**src/rtl/ddr4_ca_pkg.sv**
```systemverilog
// Shared types and sizing helpers for the DDR4 CA lane controller.
package ddr4_ca_pkg;

    typedef enum logic [2:0] {
        DL_IDLE,
        DL_LOAD,
        DL_SETTLE,
        DL_STEP,
        DL_GAP,
        DL_DONE
    } dl_state_t;

    // Lane-index width; a single-lane build still gets a 1-bit index.
    function automatic int lane_w(input int num_lanes);
        return (num_lanes <= 1) ? 1 : $clog2(num_lanes);
    endfunction

    // Width of a down-counter that must hold values 0..max_val.
    function automatic int cnt_w(input int max_val);
        return (max_val < 1) ? 1 : $clog2(max_val + 1);
    endfunction

endpackage

```
**src/rtl/ddr4_ca_dl_fsm.sv**
```systemverilog
// Per-lane output delay-line training FSM: drives IOD MOVE/DIRECTION/LOAD for one
// latched lane at a time and tracks the absolute tap position of every lane.
module ddr4_ca_dl_fsm import ddr4_ca_pkg::*; #(
    parameter int NUM_LANES  = 14,
    parameter int TAP_W      = 8,
    parameter int SETTLE_CYC = 4,
    parameter int MOVE_GAP   = 2
) (
    input  logic                         clk,
    input  logic                         rst_n,
    input  logic                         dl_req,
    input  logic [lane_w(NUM_LANES)-1:0] dl_lane,
    input  logic [TAP_W-1:0]             dl_target,
    input  logic                         dl_reload,
    output logic                         dl_busy,
    output logic                         dl_ack,
    output logic                         dl_err,
    output logic [NUM_LANES*TAP_W-1:0]   tap_pos,
    output logic [NUM_LANES-1:0]         dl_move,
    output logic [NUM_LANES-1:0]         dl_dir,
    output logic [NUM_LANES-1:0]         dl_load,
    input  logic [NUM_LANES-1:0]         dl_oor
);

    localparam int LW       = lane_w(NUM_LANES);
    localparam int WAIT_MAX = (SETTLE_CYC > MOVE_GAP) ? SETTLE_CYC : MOVE_GAP;
    localparam int WW       = cnt_w(WAIT_MAX);

    dl_state_t            state;
    logic [LW-1:0]        lane_q;
    logic [TAP_W-1:0]     target_q;
    logic [WW-1:0]        wait_cnt;
    logic [TAP_W-1:0]     tap_q [NUM_LANES];

    logic                 lane_ok;
    logic [NUM_LANES-1:0] req_oh;
    logic [NUM_LANES-1:0] lane_oh;
    logic [TAP_W-1:0]     req_pos;
    logic [TAP_W-1:0]     cur_pos;

    assign lane_ok = 32'(dl_lane) < 32'(NUM_LANES);
    assign req_oh  = NUM_LANES'(1) << dl_lane;
    assign lane_oh = NUM_LANES'(1) << lane_q;
    assign req_pos = tap_q[dl_lane];
    assign cur_pos = tap_q[lane_q];
    assign dl_busy = (state != DL_IDLE);

    for (genvar i = 0; i < NUM_LANES; i++) begin : g_tap_out
        assign tap_pos[i*TAP_W +: TAP_W] = tap_q[i];
    end

    // Outputs are registered on the transition into the state that owns them, so
    // each pulse lines up exactly with its state and clears when the state exits.
    always_ff @(posedge clk or negedge rst_n) begin
        if (!rst_n) begin
            state    <= DL_IDLE;
            lane_q   <= '0;
            target_q <= '0;
            wait_cnt <= '0;
            dl_ack   <= 1'b0;
            dl_err   <= 1'b0;
            dl_move  <= '0;
            dl_dir   <= '0;
            dl_load  <= '0;
            // NOTE: the tap array is reset on purpose: after reset the IOD tap is
            // unknown, and a cleared tracker forces software to reload.
            for (int i = 0; i < NUM_LANES; i++) tap_q[i] <= '0;
        end else begin
            dl_ack  <= 1'b0;
            dl_err  <= 1'b0;
            dl_move <= '0;
            dl_load <= '0;
            case (state)
                DL_IDLE: begin
                    if (dl_req) begin
                        lane_q   <= dl_lane;
                        target_q <= dl_target;
                        if (!lane_ok) begin
                            state  <= DL_DONE;
                            dl_ack <= 1'b1;
                            dl_err <= 1'b1;
                        end else if (dl_reload) begin
                            state   <= DL_LOAD;
                            dl_load <= req_oh;
                        end else if (dl_target == req_pos) begin
                            state  <= DL_DONE;
                            dl_ack <= 1'b1;
                        end else begin
                            state   <= DL_STEP;
                            dl_move <= req_oh;
                            dl_dir  <= (dl_target > req_pos) ? req_oh : '0;
                        end
                    end
                end
                DL_LOAD: begin
                    tap_q[lane_q] <= '0;
                    wait_cnt      <= WW'(SETTLE_CYC - 1);
                    state         <= DL_SETTLE;
                end
                DL_SETTLE: begin
                    if (wait_cnt != '0) begin
                        wait_cnt <= wait_cnt - WW'(1);
                    end else if (target_q == '0) begin
                        state  <= DL_DONE;
                        dl_ack <= 1'b1;
                    end else begin
                        state   <= DL_STEP;
                        dl_move <= lane_oh;
                        dl_dir  <= (target_q > cur_pos) ? lane_oh : '0;
                    end
                end
                DL_STEP: begin
                    tap_q[lane_q] <= dl_dir[lane_q] ? cur_pos + TAP_W'(1)
                                                    : cur_pos - TAP_W'(1);
                    wait_cnt      <= WW'(MOVE_GAP - 1);
                    state         <= DL_GAP;
                end
                DL_GAP: begin
                    if (wait_cnt != '0) begin
                        wait_cnt <= wait_cnt - WW'(1);
                    end else if (dl_oor[lane_q] || cur_pos == target_q) begin
                        state  <= DL_DONE;
                        dl_ack <= 1'b1;
                        dl_err <= dl_oor[lane_q];
                        dl_dir <= '0;
                    end else begin
                        state   <= DL_STEP;
                        dl_move <= lane_oh;
                        dl_dir  <= (target_q > cur_pos) ? lane_oh : '0;
                    end
                end
                DL_DONE: state <= DL_IDLE;
                default: state <= DL_IDLE;
            endcase
        end
    end

endmodule

```
**src/rtl/ddr4_ca_lane_ctrl.sv**
```systemverilog
// Fabric-side controller for a group of DDR4 CA IOD lanes: registered TX/OE slot
// packing with idle fill and OE hold-off, ODT pass-through, and delay-line training.
module ddr4_ca_lane_ctrl import ddr4_ca_pkg::*; #(
    parameter int   NUM_LANES  = 14,
    parameter int   RATIO      = 4,
    parameter int   TAP_W      = 8,
    parameter logic IDLE_VALUE = 1'b1,
    parameter int   OE_HOLD    = 3,
    parameter int   SETTLE_CYC = 4,
    parameter int   MOVE_GAP   = 2
) (
    input  logic                         FAB_CLK,
    input  logic                         ARST_N,
    input  logic                         CA_VALID,
    input  logic [NUM_LANES*RATIO-1:0]   CA_DATA,
    input  logic                         CA_OE_EN,
    input  logic                         ODT_REQ,
    output logic [NUM_LANES*RATIO-1:0]   TX_DATA_O,
    output logic [NUM_LANES*RATIO-1:0]   OE_DATA_O,
    output logic                         ODT_EN_O,
    input  logic                         DL_REQ,
    input  logic [lane_w(NUM_LANES)-1:0] DL_LANE,
    input  logic [TAP_W-1:0]             DL_TARGET,
    input  logic                         DL_RELOAD,
    output logic                         DL_BUSY,
    output logic                         DL_ACK,
    output logic                         DL_ERR,
    output logic [NUM_LANES*TAP_W-1:0]   TAP_POS,
    output logic [NUM_LANES-1:0]         DELAY_LINE_MOVE,
    output logic [NUM_LANES-1:0]         DELAY_LINE_DIRECTION,
    output logic [NUM_LANES-1:0]         DELAY_LINE_LOAD,
    input  logic [NUM_LANES-1:0]         DELAY_LINE_OUT_OF_RANGE
);

    localparam int SLOTS = NUM_LANES * RATIO;
    localparam int HW    = cnt_w(OE_HOLD);

    logic [HW-1:0] hold_cnt;

    // Hold counter keeps OE up for OE_HOLD cycles after the last command so the
    // pads do not float between back-to-back bursts; CA_OE_EN overrides it.
    always_ff @(posedge FAB_CLK or negedge ARST_N) begin
        if (!ARST_N) begin
            TX_DATA_O <= {SLOTS{IDLE_VALUE}};
            OE_DATA_O <= '0;
            ODT_EN_O  <= 1'b0;
            hold_cnt  <= '0;
        end else begin
            TX_DATA_O <= CA_VALID ? CA_DATA : {SLOTS{IDLE_VALUE}};
            OE_DATA_O <= (CA_OE_EN && (CA_VALID || hold_cnt != '0)) ? '1 : '0;
            ODT_EN_O  <= ODT_REQ;
            if (CA_VALID)
                hold_cnt <= HW'(OE_HOLD);
            else if (hold_cnt != '0)
                hold_cnt <= hold_cnt - HW'(1);
        end
    end

    ddr4_ca_dl_fsm #(
        .NUM_LANES (NUM_LANES),
        .TAP_W     (TAP_W),
        .SETTLE_CYC(SETTLE_CYC),
        .MOVE_GAP  (MOVE_GAP)
    ) u_dl_fsm (
        .clk      (FAB_CLK),
        .rst_n    (ARST_N),
        .dl_req   (DL_REQ),
        .dl_lane  (DL_LANE),
        .dl_target(DL_TARGET),
        .dl_reload(DL_RELOAD),
        .dl_busy  (DL_BUSY),
        .dl_ack   (DL_ACK),
        .dl_err   (DL_ERR),
        .tap_pos  (TAP_POS),
        .dl_move  (DELAY_LINE_MOVE),
        .dl_dir   (DELAY_LINE_DIRECTION),
        .dl_load  (DELAY_LINE_LOAD),
        .dl_oor   (DELAY_LINE_OUT_OF_RANGE)
    );

endmodule

```
**config.mk**
```make
export PLATFORM = ihp-sg13g2
export DESIGN_NAME = ddr4_ca_lane_ctrl
export DESIGN_NICKNAME = d
export VERILOG_FILES = /design/src/rtl/ddr4_ca_pkg.sv /design/src/rtl/ddr4_ca_dl_fsm.sv /design/src/rtl/ddr4_ca_lane_ctrl.sv
export SDC_FILE = /design/constraint.sdc
export NUM_CORES = 1
export LEC_CHECK = 0
export BUFFER_PORTS_ARGS = -buffer_cell sg13g2_buf_1
export CAP_MARGIN = 10
export CELL_PAD_IN_SITES_DETAIL_PLACEMENT = 1
export CELL_PAD_IN_SITES_GLOBAL_PLACEMENT = 1
export CORE_ASPECT_RATIO = 1.25
export CORE_MARGIN = 24
export CORE_UTILIZATION = 43
export CTS_CLUSTER_DIAMETER = 50
export DETAILED_ROUTE_END_ITERATION = 6
export PLACE_DENSITY_LB_ADDON = 0.1
export SLEW_MARGIN = 20
export SYNTH_ARGS = -nofsm -noshare
export SYNTH_HDL_FRONTEND = slang
export SYNTH_SLANG_ARGS = --single-unit
```
**constraint.sdc**
```tcl
create_clock -name FAB_CLK -period 2.4 [get_ports FAB_CLK]
set_input_delay 0.48 -clock FAB_CLK [delete_from_list [all_inputs] [get_ports FAB_CLK]]
set_output_delay 0.48 -clock FAB_CLK [all_outputs]
set_load 0.1 [all_outputs]
```
==> results of run 1 <==
[routing by layer]
metal	share of wire [%]	routed length, um
Metal5	0.087	67
Metal4	8.1	6250
Metal3	42	32100
Metal2	50	39000
[cell usage after synthesis, drive strengths merged (20+ instances only)]
cell    number  area [um2]
and2        27         247
inv         83         452
nand2b      33         299
nor2        47         348
a221oi      23         334
buf        169        1580
dfrbpq     234       11500
a21oi       45         408
o21ai      169        1530
nand2      183        1330
nor2b       78         708
nand3       50         454
a21o        24         305
mux2        47         853
a22oi       39         423
xnor2       20         290
[worst max path at each step]
| stage | endpoint | startpoint | cells after the start |
|---|---|---|---|
| 2_1_floorplan | u_dl_fsm.dl_dir[8] | DL_LANE[1] | 13 |
| 3_3_place_gp | u_dl_fsm.dl_dir[1] | DL_LANE[2] | 14 |
| 3_5_place_dp | u_dl_fsm.dl_dir[3] | DL_LANE[0] | 15 |
| 4_1_cts | u_dl_fsm.tap_pos[103] | u_dl_fsm.lane_q[1] | 14 |
| 5_1_grt | OE_DATA_O[52] | OE_DATA_O[54] | 8 |
| 6_report | u_dl_fsm.dl_dir[11] | u_dl_fsm.lane_q[0] | 14 |
[critical path, stage by stage, from the launching register on]
cell and delay [ns]:
sg13g2_dfrbpq_2 0.23, sg13g2_buf_8 0.12, sg13g2_mux4_1 0.23, sg13g2_a22oi_1 0.18, sg13g2_nand4_1 0.24, sg13g2_buf_4 0.15, sg13g2_buf_1 0.08, sg13g2_xnor2_1 0.07
sg13g2_nor4_1 0.06, sg13g2_buf_2 0.09, sg13g2_a221oi_1 0.22, sg13g2_buf_2 0.19, sg13g2_and4_1 0.18, sg13g2_a22oi_1 0.06, sg13g2_o21ai_1 0.05
[sequential cells by signal (all words and copies together), names as in the netlist]
| signal | cells |
|---|---|
| u_dl_fsm.dl_err | 1 |
| u_dl_fsm.state | 3 |
| TX_DATA_O | 56 |
| u_dl_fsm.dl_ack | 1 |
| hold_cnt | 2 |
| u_dl_fsm.target_q | 8 |
| u_dl_fsm.wait_cnt | 3 |
| OE_DATA_O | 1 |
| u_dl_fsm.tap_pos | 112 |
| u_dl_fsm.lane_q | 4 |
| u_dl_fsm.dl_dir | 14 |
| u_dl_fsm.dl_load | 14 |
| ODT_EN_O | 1 |
| u_dl_fsm.dl_move | 14 |
[logic make-up (layout without fill, tap and decap cells)]
family,count (synthesis),count (layout),share of synthesized area (%)
AO/OA/AOI/OAI,300,300,13.2
XOR/XNOR,22,22,1.40
buffers and inverters,252,779,8.89
flip-flops,234,234,50.2
multiplexers,65,65,6.74
AND/OR/NAND/NOR,506,506,19.6
[layout make-up]
cell class,count,share of cell area [%]
Clock inverter,11,0.272
Inverter,83,1.57
Multi-Input combinational cell,893,32.7
Clock buffer,52,7.31
Timing Repair Buffer,633,18.2
Sequential cell,234,40.0
[report_power, final]
group	internal (mW)	total, mW	switching (mW)
sequential	6.66	7.63	0.961
clock	2.80	4.11	1.31
combinational	2.35	8.51	6.16
[repair_timing]
| action | 4_1_cts | 5_1_grt |
|---|---|---|
| endpoints found under the setup margin | 10 | 85 |
| setup buffers | 0 | 9 |
| gates resized for setup | 4 | 15 |
| endpoints found under the hold margin | 0 | 0 |
| pin swaps | 1 | 11 |
==> implementation parameters, run 1 <==
Parameter                              Value

Worst setup path
  Sort of element at the start of the critical path    flop
  Endpoint of the worst-slack reg-to-reg timing path    u_dl_fsm.dl_dir[11]
  Slack of the worst reg-to-reg path    0.1 ns
  Endpoint type of the worst setup path    flop
  Reg2Reg Depth    14
  Worst-path fanout max    8
  Classification of the worst setup path    flop to flop
  Worst EP arrival    2.48 ns
  Required time of the worst setup path    about 2.6 ns
  Worst flop-to-flop path startpoint    u_dl_fsm.lane_q[0]

Layout
  Final core area utilization    55.0%
  Syn-to-layout area delta    25.7%
  Commonest cells after routing, fill and taps aside    547 x sg13g2_buf_1, 232 x sg13g2_dfrbpq_1, 181 x sg13g2_nand2_1, 169 x sg13g2_o21ai_1, 90 x sg13g2_inv_1
  Final antenna diode count    0
  Final design area excluding fillers    0.0287 mm2
  Number of fillers in the final layout    3,528
  Fraction of layout instances using a drive strength above 1    8.60%
  NumNets Final    ~2,000
  Finished Layout Cells    1,906
  Multi-input gate area    0.00937 mm2
  Register area    between 0.01 and 0.015 mm2
  Most common library cell in the layout ignoring fill and taps    sg13g2_buf_1

STA
  Ratio of final minimum period to clock period    between 90% and 100%
  Worst-case clock skew    0.0103 ns
  Number of hold violations in the final report    0
  Max Slew Vio Count    0
  Fin crit period    2.30 ns
  Transition time of the tightest slew-check pin    between 0.4 and 0.5 ns
  Worst hold-check slack    0.265 ns
  Unrepaired setup endpoints after global routing    yes
  Worst Slack Setup Final    just under 0.1 ns
  Headroom to the max-slew limit    81.2%
  F_max    434 MHz
  Number of max-fanout violations in the final report    0
  Count of endpoints failing setup in the final report    0
  Setup TNS    0 ns

Route
  Detailed Route WL    between 70,000 and 80,000 um
  DRC violation count after routing    0
  Per-cell routed wire length    40.6 um
  Via count    approximately 12,000
  Post-route antenna net violation count    0
  Via density per instance    around 6.4
  Violation count after the first detailed-routing iteration    1,005
  Detailed Routing Iterations Pass 1    5

Clocking
  Maximum number of buffers from clock root to sink    3
  Number of buffers inserted for hold repair after clock tree synthesis    0
  CTS buffer count    42
  Later-pin clock latency in the skew report    0.31 ns
  Clock slew at reported path FFs    ~0.030 ns
  CTS tree    done
  Clock sinks    approximately 230
  Maximum level of the CTS H-tree    3
  Root cell of the clock tree    sg13g2_buf_8

Synthesis
  Post-synthesis cell type count    36
  Post-Syn Area    roughly 0.023 mm2
  Average footprint of a synthesized cell    16.6 um2
  Flip-flop and latch count after synthesis    234
  Post-synth top flop    sg13g2_dfrbpq_1
  Synthesized net count    between 1,000 and 1,500
  Synthesized netlist cell count    1,379
  Warnings from Yosys    1
  Sequential cell area fraction in the yosys report    between 50% and 60%

Place
  Pre-CTS worst setup slack    -0.205 ns
  Placed Area    0.0264 mm2
  Placer congestion estimate    0.577
  Hpwl dp    between 60,000 and 70,000 um
  Number of buffer cells added on primary ports    around 360
  Cell Count Post-Placement    1,835

Floorplan
  Die outline area    0.0777 mm2
  Vertical extent of the die    306 um
  Starting utilization of the core area    a little over two fifths
  Die extent in x    254 um
  Tap cell count    0
  Placement Rows    67
  I/O pin count    359
  Floorplan Core Area    0.0522 mm2

GRT
  Via count of the first global-routing pass    12,300
  Number of antenna violations at the first check in global routing    0
  Overflow left after global routing    0
  Routing usage on Metal4    1.72%
  Most crowded layer after global routing    Metal2
  Global-route wire length before repair    109,000 um
  GR Metal2 Demand/Resource    32.3%
  Global-route usage over all layers    12.8%
  Routing usage on Metal3    19.0%
  Largest net degree at the start of global routing    9

Outcome
  Result of the run    completed

Worst hold path
  Number of cells on the worst hold path    1
  Hold worst-path end    ODT_EN_O
  Startpoint of the lowest-slack hold path    ODT_REQ
  Path class of the lowest-slack min-delay path    input port to flop

Pwr
  Leak    1460 nW
  Power density over the cells    between 700 and 800 mW/mm2
  Design Power    20.2 mW
  Max rail drop VDD    10.3 mV

Flow run
  Max-capacitance violation count    0
Power figures use the tool's default switching activity.
==> inputs of run 2 (changes only) <==
--- a/config.mk
+++ b/config.mk
@@ -14,7 +14,7 @@
 export CORE_UTILIZATION = 43
 export CTS_CLUSTER_DIAMETER = 50
 export DETAILED_ROUTE_END_ITERATION = 6
-export PLACE_DENSITY_LB_ADDON = 0.1
+export PLACE_DENSITY = 0.93
 export SLEW_MARGIN = 20
 export SYNTH_ARGS = -nofsm -noshare
 export SYNTH_HDL_FRONTEND = slang
==> constraint.sdc (replaced) <==
create_clock -name FAB_CLK -period 2.6 [get_ports FAB_CLK]
set_input_delay 0.52 -clock FAB_CLK [delete_from_list [all_inputs] [get_ports FAB_CLK]]
set_output_delay 0.52 -clock FAB_CLK [all_outputs]
set_load 0.1 [all_outputs]
==> run 2 against run 1 <==
Against the previous run:
- the run now ends with negative setup slack unresolved
- clock-buffer cell count grew 1
- routed wire length is 8.9% higher
- die area unchanged
- critical path depth shrank 1
- critical endpoint is now u_dl_fsm.tap_pos[61]
- utilization is 1.0 points lower
- flip-flop and latch count did not move
- hold slack better by 0.022 ns
- maximum frequency shrank 14%
- largest cell class unchanged
- combinational power is 6.2% lower
- sequential share of layout area grew 0.75 points
==> implementation parameters, run 2 (synthesis gave the netlist of run 1 again) <==
Parameter                              Value

Layout
  Final antenna diode count    0 (unchanged)
  Register area    0.0115 mm2 (unchanged)
  Commonest cells after routing, fill and taps aside    537 x sg13g2_buf_1, 232 x sg13g2_dfrbpq_1, 181 x sg13g2_nand2_1, 169 x sg13g2_o21ai_1, 87 x sg13g2_inv_1
  Number of flip-flops in the largest register    112 (unchanged)
  Multi-input gate area    0.00941 mm2 (+0.35%)
  Finished Layout Cells    1,865 (-2.2%)
  Number of fillers in the final layout    3,527 (-0.028%)
  Final design area excluding fillers    0.0282 mm2 (-1.8%)
  NumNets Final    1,938 (-1.9%)
  Fraction of layout instances using a drive strength above 1    7.51% (-1.1 points)
  Most common library cell in the layout ignoring fill and taps    sg13g2_buf_1
  Syn-to-layout area delta    23.4%

Route
  Metal2 routed wirelength after detailed routing    38,300 um (-1.8%)
  Length of routed Metal3 wiring    33,900 um (+5.6%)
  Per-cell routed wire length    45.2 um (+11%)
  Post-route antenna net violation count    0 (unchanged)
  Via density per instance    7.24 (+12%)
  DRC violation count after routing    0 (unchanged)
  Detailed Routing Iterations Pass 1    5 (unchanged)
  Detailed Route WL    84,300 um (+8.9%)
  Metal4 wire length    11,900 um (+91%)
  Via count    13,500 (+10%)
  Violation count after the first detailed-routing iteration    1,495 (+49%)

GRT
  Via count of the first global-routing pass    13,000 (+5.6%)
  Number of antenna violations at the first check in global routing    0 (unchanged)
  Overflow left after global routing    0 (unchanged)
  Largest net degree at the start of global routing    9 (unchanged)
  Global-route wire length before repair    117,000 um (+7.5%)
  Global-route usage over all layers    13.6% (+0.79 points)

Floorplan
  Die extent in x    254 um (unchanged)
  Tap cell count    0 (unchanged)
  Placement Rows    67 (unchanged)
  I/O pin count    359 (unchanged)
  Floorplan Core Area    0.0522 mm2 (unchanged)
  Starting utilization of the core area    43.8% (unchanged)
  Die outline area    0.0777 mm2 (unchanged)
  Vertical extent of the die    306 um (unchanged)

Worst setup path
  Endpoint type of the worst setup path    flop
  Worst path max stage delay    0.44 ns (+0.20 ns)
  Required time of the worst setup path    2.76 ns (+0.18 ns)
  Cells along the critical path    buf_1, nor4_2, nand2_1, o21ai_1, nor3_2, buf_1, nor4_2, nand2b_1, mux2_1, xnor2_1, nand2b_1, buf_2, o21ai_1
  CP max-delay cell    sg13g2_nor4_2
  Worst-path fanout max    7 (-1)
  Sort of element at the start of the critical path    flop
  Worst EP arrival    2.83 ns (+0.35 ns)
  Worst flop-to-flop path startpoint    u_dl_fsm.lane_q[3]
  Classification of the worst setup path    flop to flop
  CP Launch Point    u_dl_fsm.lane_q[3]

Pwr
  Power density over the cells    673 mW/mm2 (-4.5%)
  Design Power    19.0 mW (-6.3%)
  Max rail drop VDD    8.89 mV (-13%)
  Leak    1470 nW (+0.80%)

Clocking
  Maximum level of the CTS H-tree    3 (unchanged)
  Root cell of the clock tree    sg13g2_buf_8
  Clock sinks    234 (unchanged)
  Clock slew at reported path FFs    0.03 ns (about the same)
  CTS tree    done
  Later-pin clock latency in the skew report    0.32 ns (about the same)
  Maximum number of buffers from clock root to sink    3 (unchanged)
  CTS buffer count    44 (+4.8%)

Place
  Pre-CTS worst setup slack    -0.212 ns (-0.00735 ns)
  Cell Count Post-Placement    1,793 (-2.3%)
  Placer congestion estimate    0.635 (+9.9%)
  Placed Area    0.0257 mm2 (-2.4%)
  Number of buffer cells added on primary ports    358 (unchanged)
  Hpwl dp    64,400 um (-0.85%)

STA
  Fin crit period    2.67 ns (+0.369 ns)
  Count of endpoints failing setup in the final report    19 (+19)
  Transition time of the tightest slew-check pin    0.574 ns (+0.102 ns)
  Worst Slack Setup Final    -0.0707 ns (-0.169 ns)
  Max Slew Vio Count    0 (unchanged)
  Number of max-fanout violations in the final report    0 (unchanged)
  Worst-case clock skew    0.0142 ns (+0.00396 ns)
  Ratio of final minimum period to clock period    103% (+6.8 points)
  Headroom to the max-slew limit    77.1% (-4.1 points)
  Setup TNS    -0.587 ns (-0.587 ns)
  F_max    374 MHz (-14%)
  Unrepaired setup endpoints after global routing    yes
  Number of hold violations in the final report    0 (unchanged)

Flow run
  Max-capacitance violation count    0 (unchanged)

Outcome
  Result of the run    finished, violations left
  Violated checks    negative setup slack

Worst hold path
  Startpoint of the lowest-slack hold path    ODT_REQ
  Path class of the lowest-slack min-delay path    input port to flop
[run 2: cell types whose count changed in the layout (fill, tap and decap cells not counted), sizes merged]
cell and change:
buf -39, inv -2
[run 2: power by group]
group | internal [mW] | switching (mW)
combinational | 1.98 | 6.00
sequential | 6.15 | 0.907
clock | 2.66 | 1.27
[run 2: cell type report]
| cell class | instances | area share, % |
|---|---|---|
| Sequential cell | 234 | 40.7 |
| Clock inverter | 9 | 0.219 |
| Inverter | 83 | 1.62 |
| Multi-Input combinational cell | 893 | 33.4 |
| Timing Repair Buffer | 593 | 16.4 |
| Clock buffer | 53 | 7.68 |
[run 2: stage by stage]
| stage | hold slack (ns) | utilization [%] |
|---|---|---|
| after global routing | 0.263 | 54.0 |
| final | 0.286 | 54.0 |
| after CTS | 0.266 | 53.7 |
| after floorplan | 0.258 | - |
| after detailed placement | 0.280 | 49.4 |
| after global placement | 0.269 | 49.4 |
[run 2: worst max-delay path: cells and delay by family (launching register included)]
| family | cells | cell delay, ns |
|---|---|---|
| DFF | 1 | 0.26 |
| muxes | 1 | 0.16 |
| and+or+nand+nor | 6 | 1.25 |
| xor gates and xnor gates | 1 | 0.11 |
| buffers and inverters | 3 | 0.50 |
| AOI/OAI and AO/OA | 2 | 0.23 |
[run 2: routing by layer]
layer	GRT usage (%)	share of wire, %	vias up
Metal1	-	-	5828
Metal2	33.1	45	6465
Metal3	19.4	40	1178
Metal4	3.93	14	40
Metal5	0.0133	0.20	-
[run 2: repair_timing]
item / CTS / global route
hold buffers: 0 / 0
gates resized for setup: 4 / 28
setup buffers: 0 / 10
setup endpoints to repair: 49 / 85
pin swaps: 1 / 5
[run 2: worst paths after layout]
check | to | slack (ns) | depth (start not counted)
max | u_dl_fsm.tap_pos[61] | -0.07 | 13
min | ODT_EN_O | 0.29 | 1
max reg2reg | u_dl_fsm.tap_pos[61] | -0.07 | 13
min reg2reg | u_dl_fsm.wait_cnt[2] | 0.29 | 2
max in group asynchronous | u_dl_fsm.tap_pos[88] | 1.12 | 4
min in group asynchronous | u_dl_fsm.tap_pos[74] | 0.82 | 2
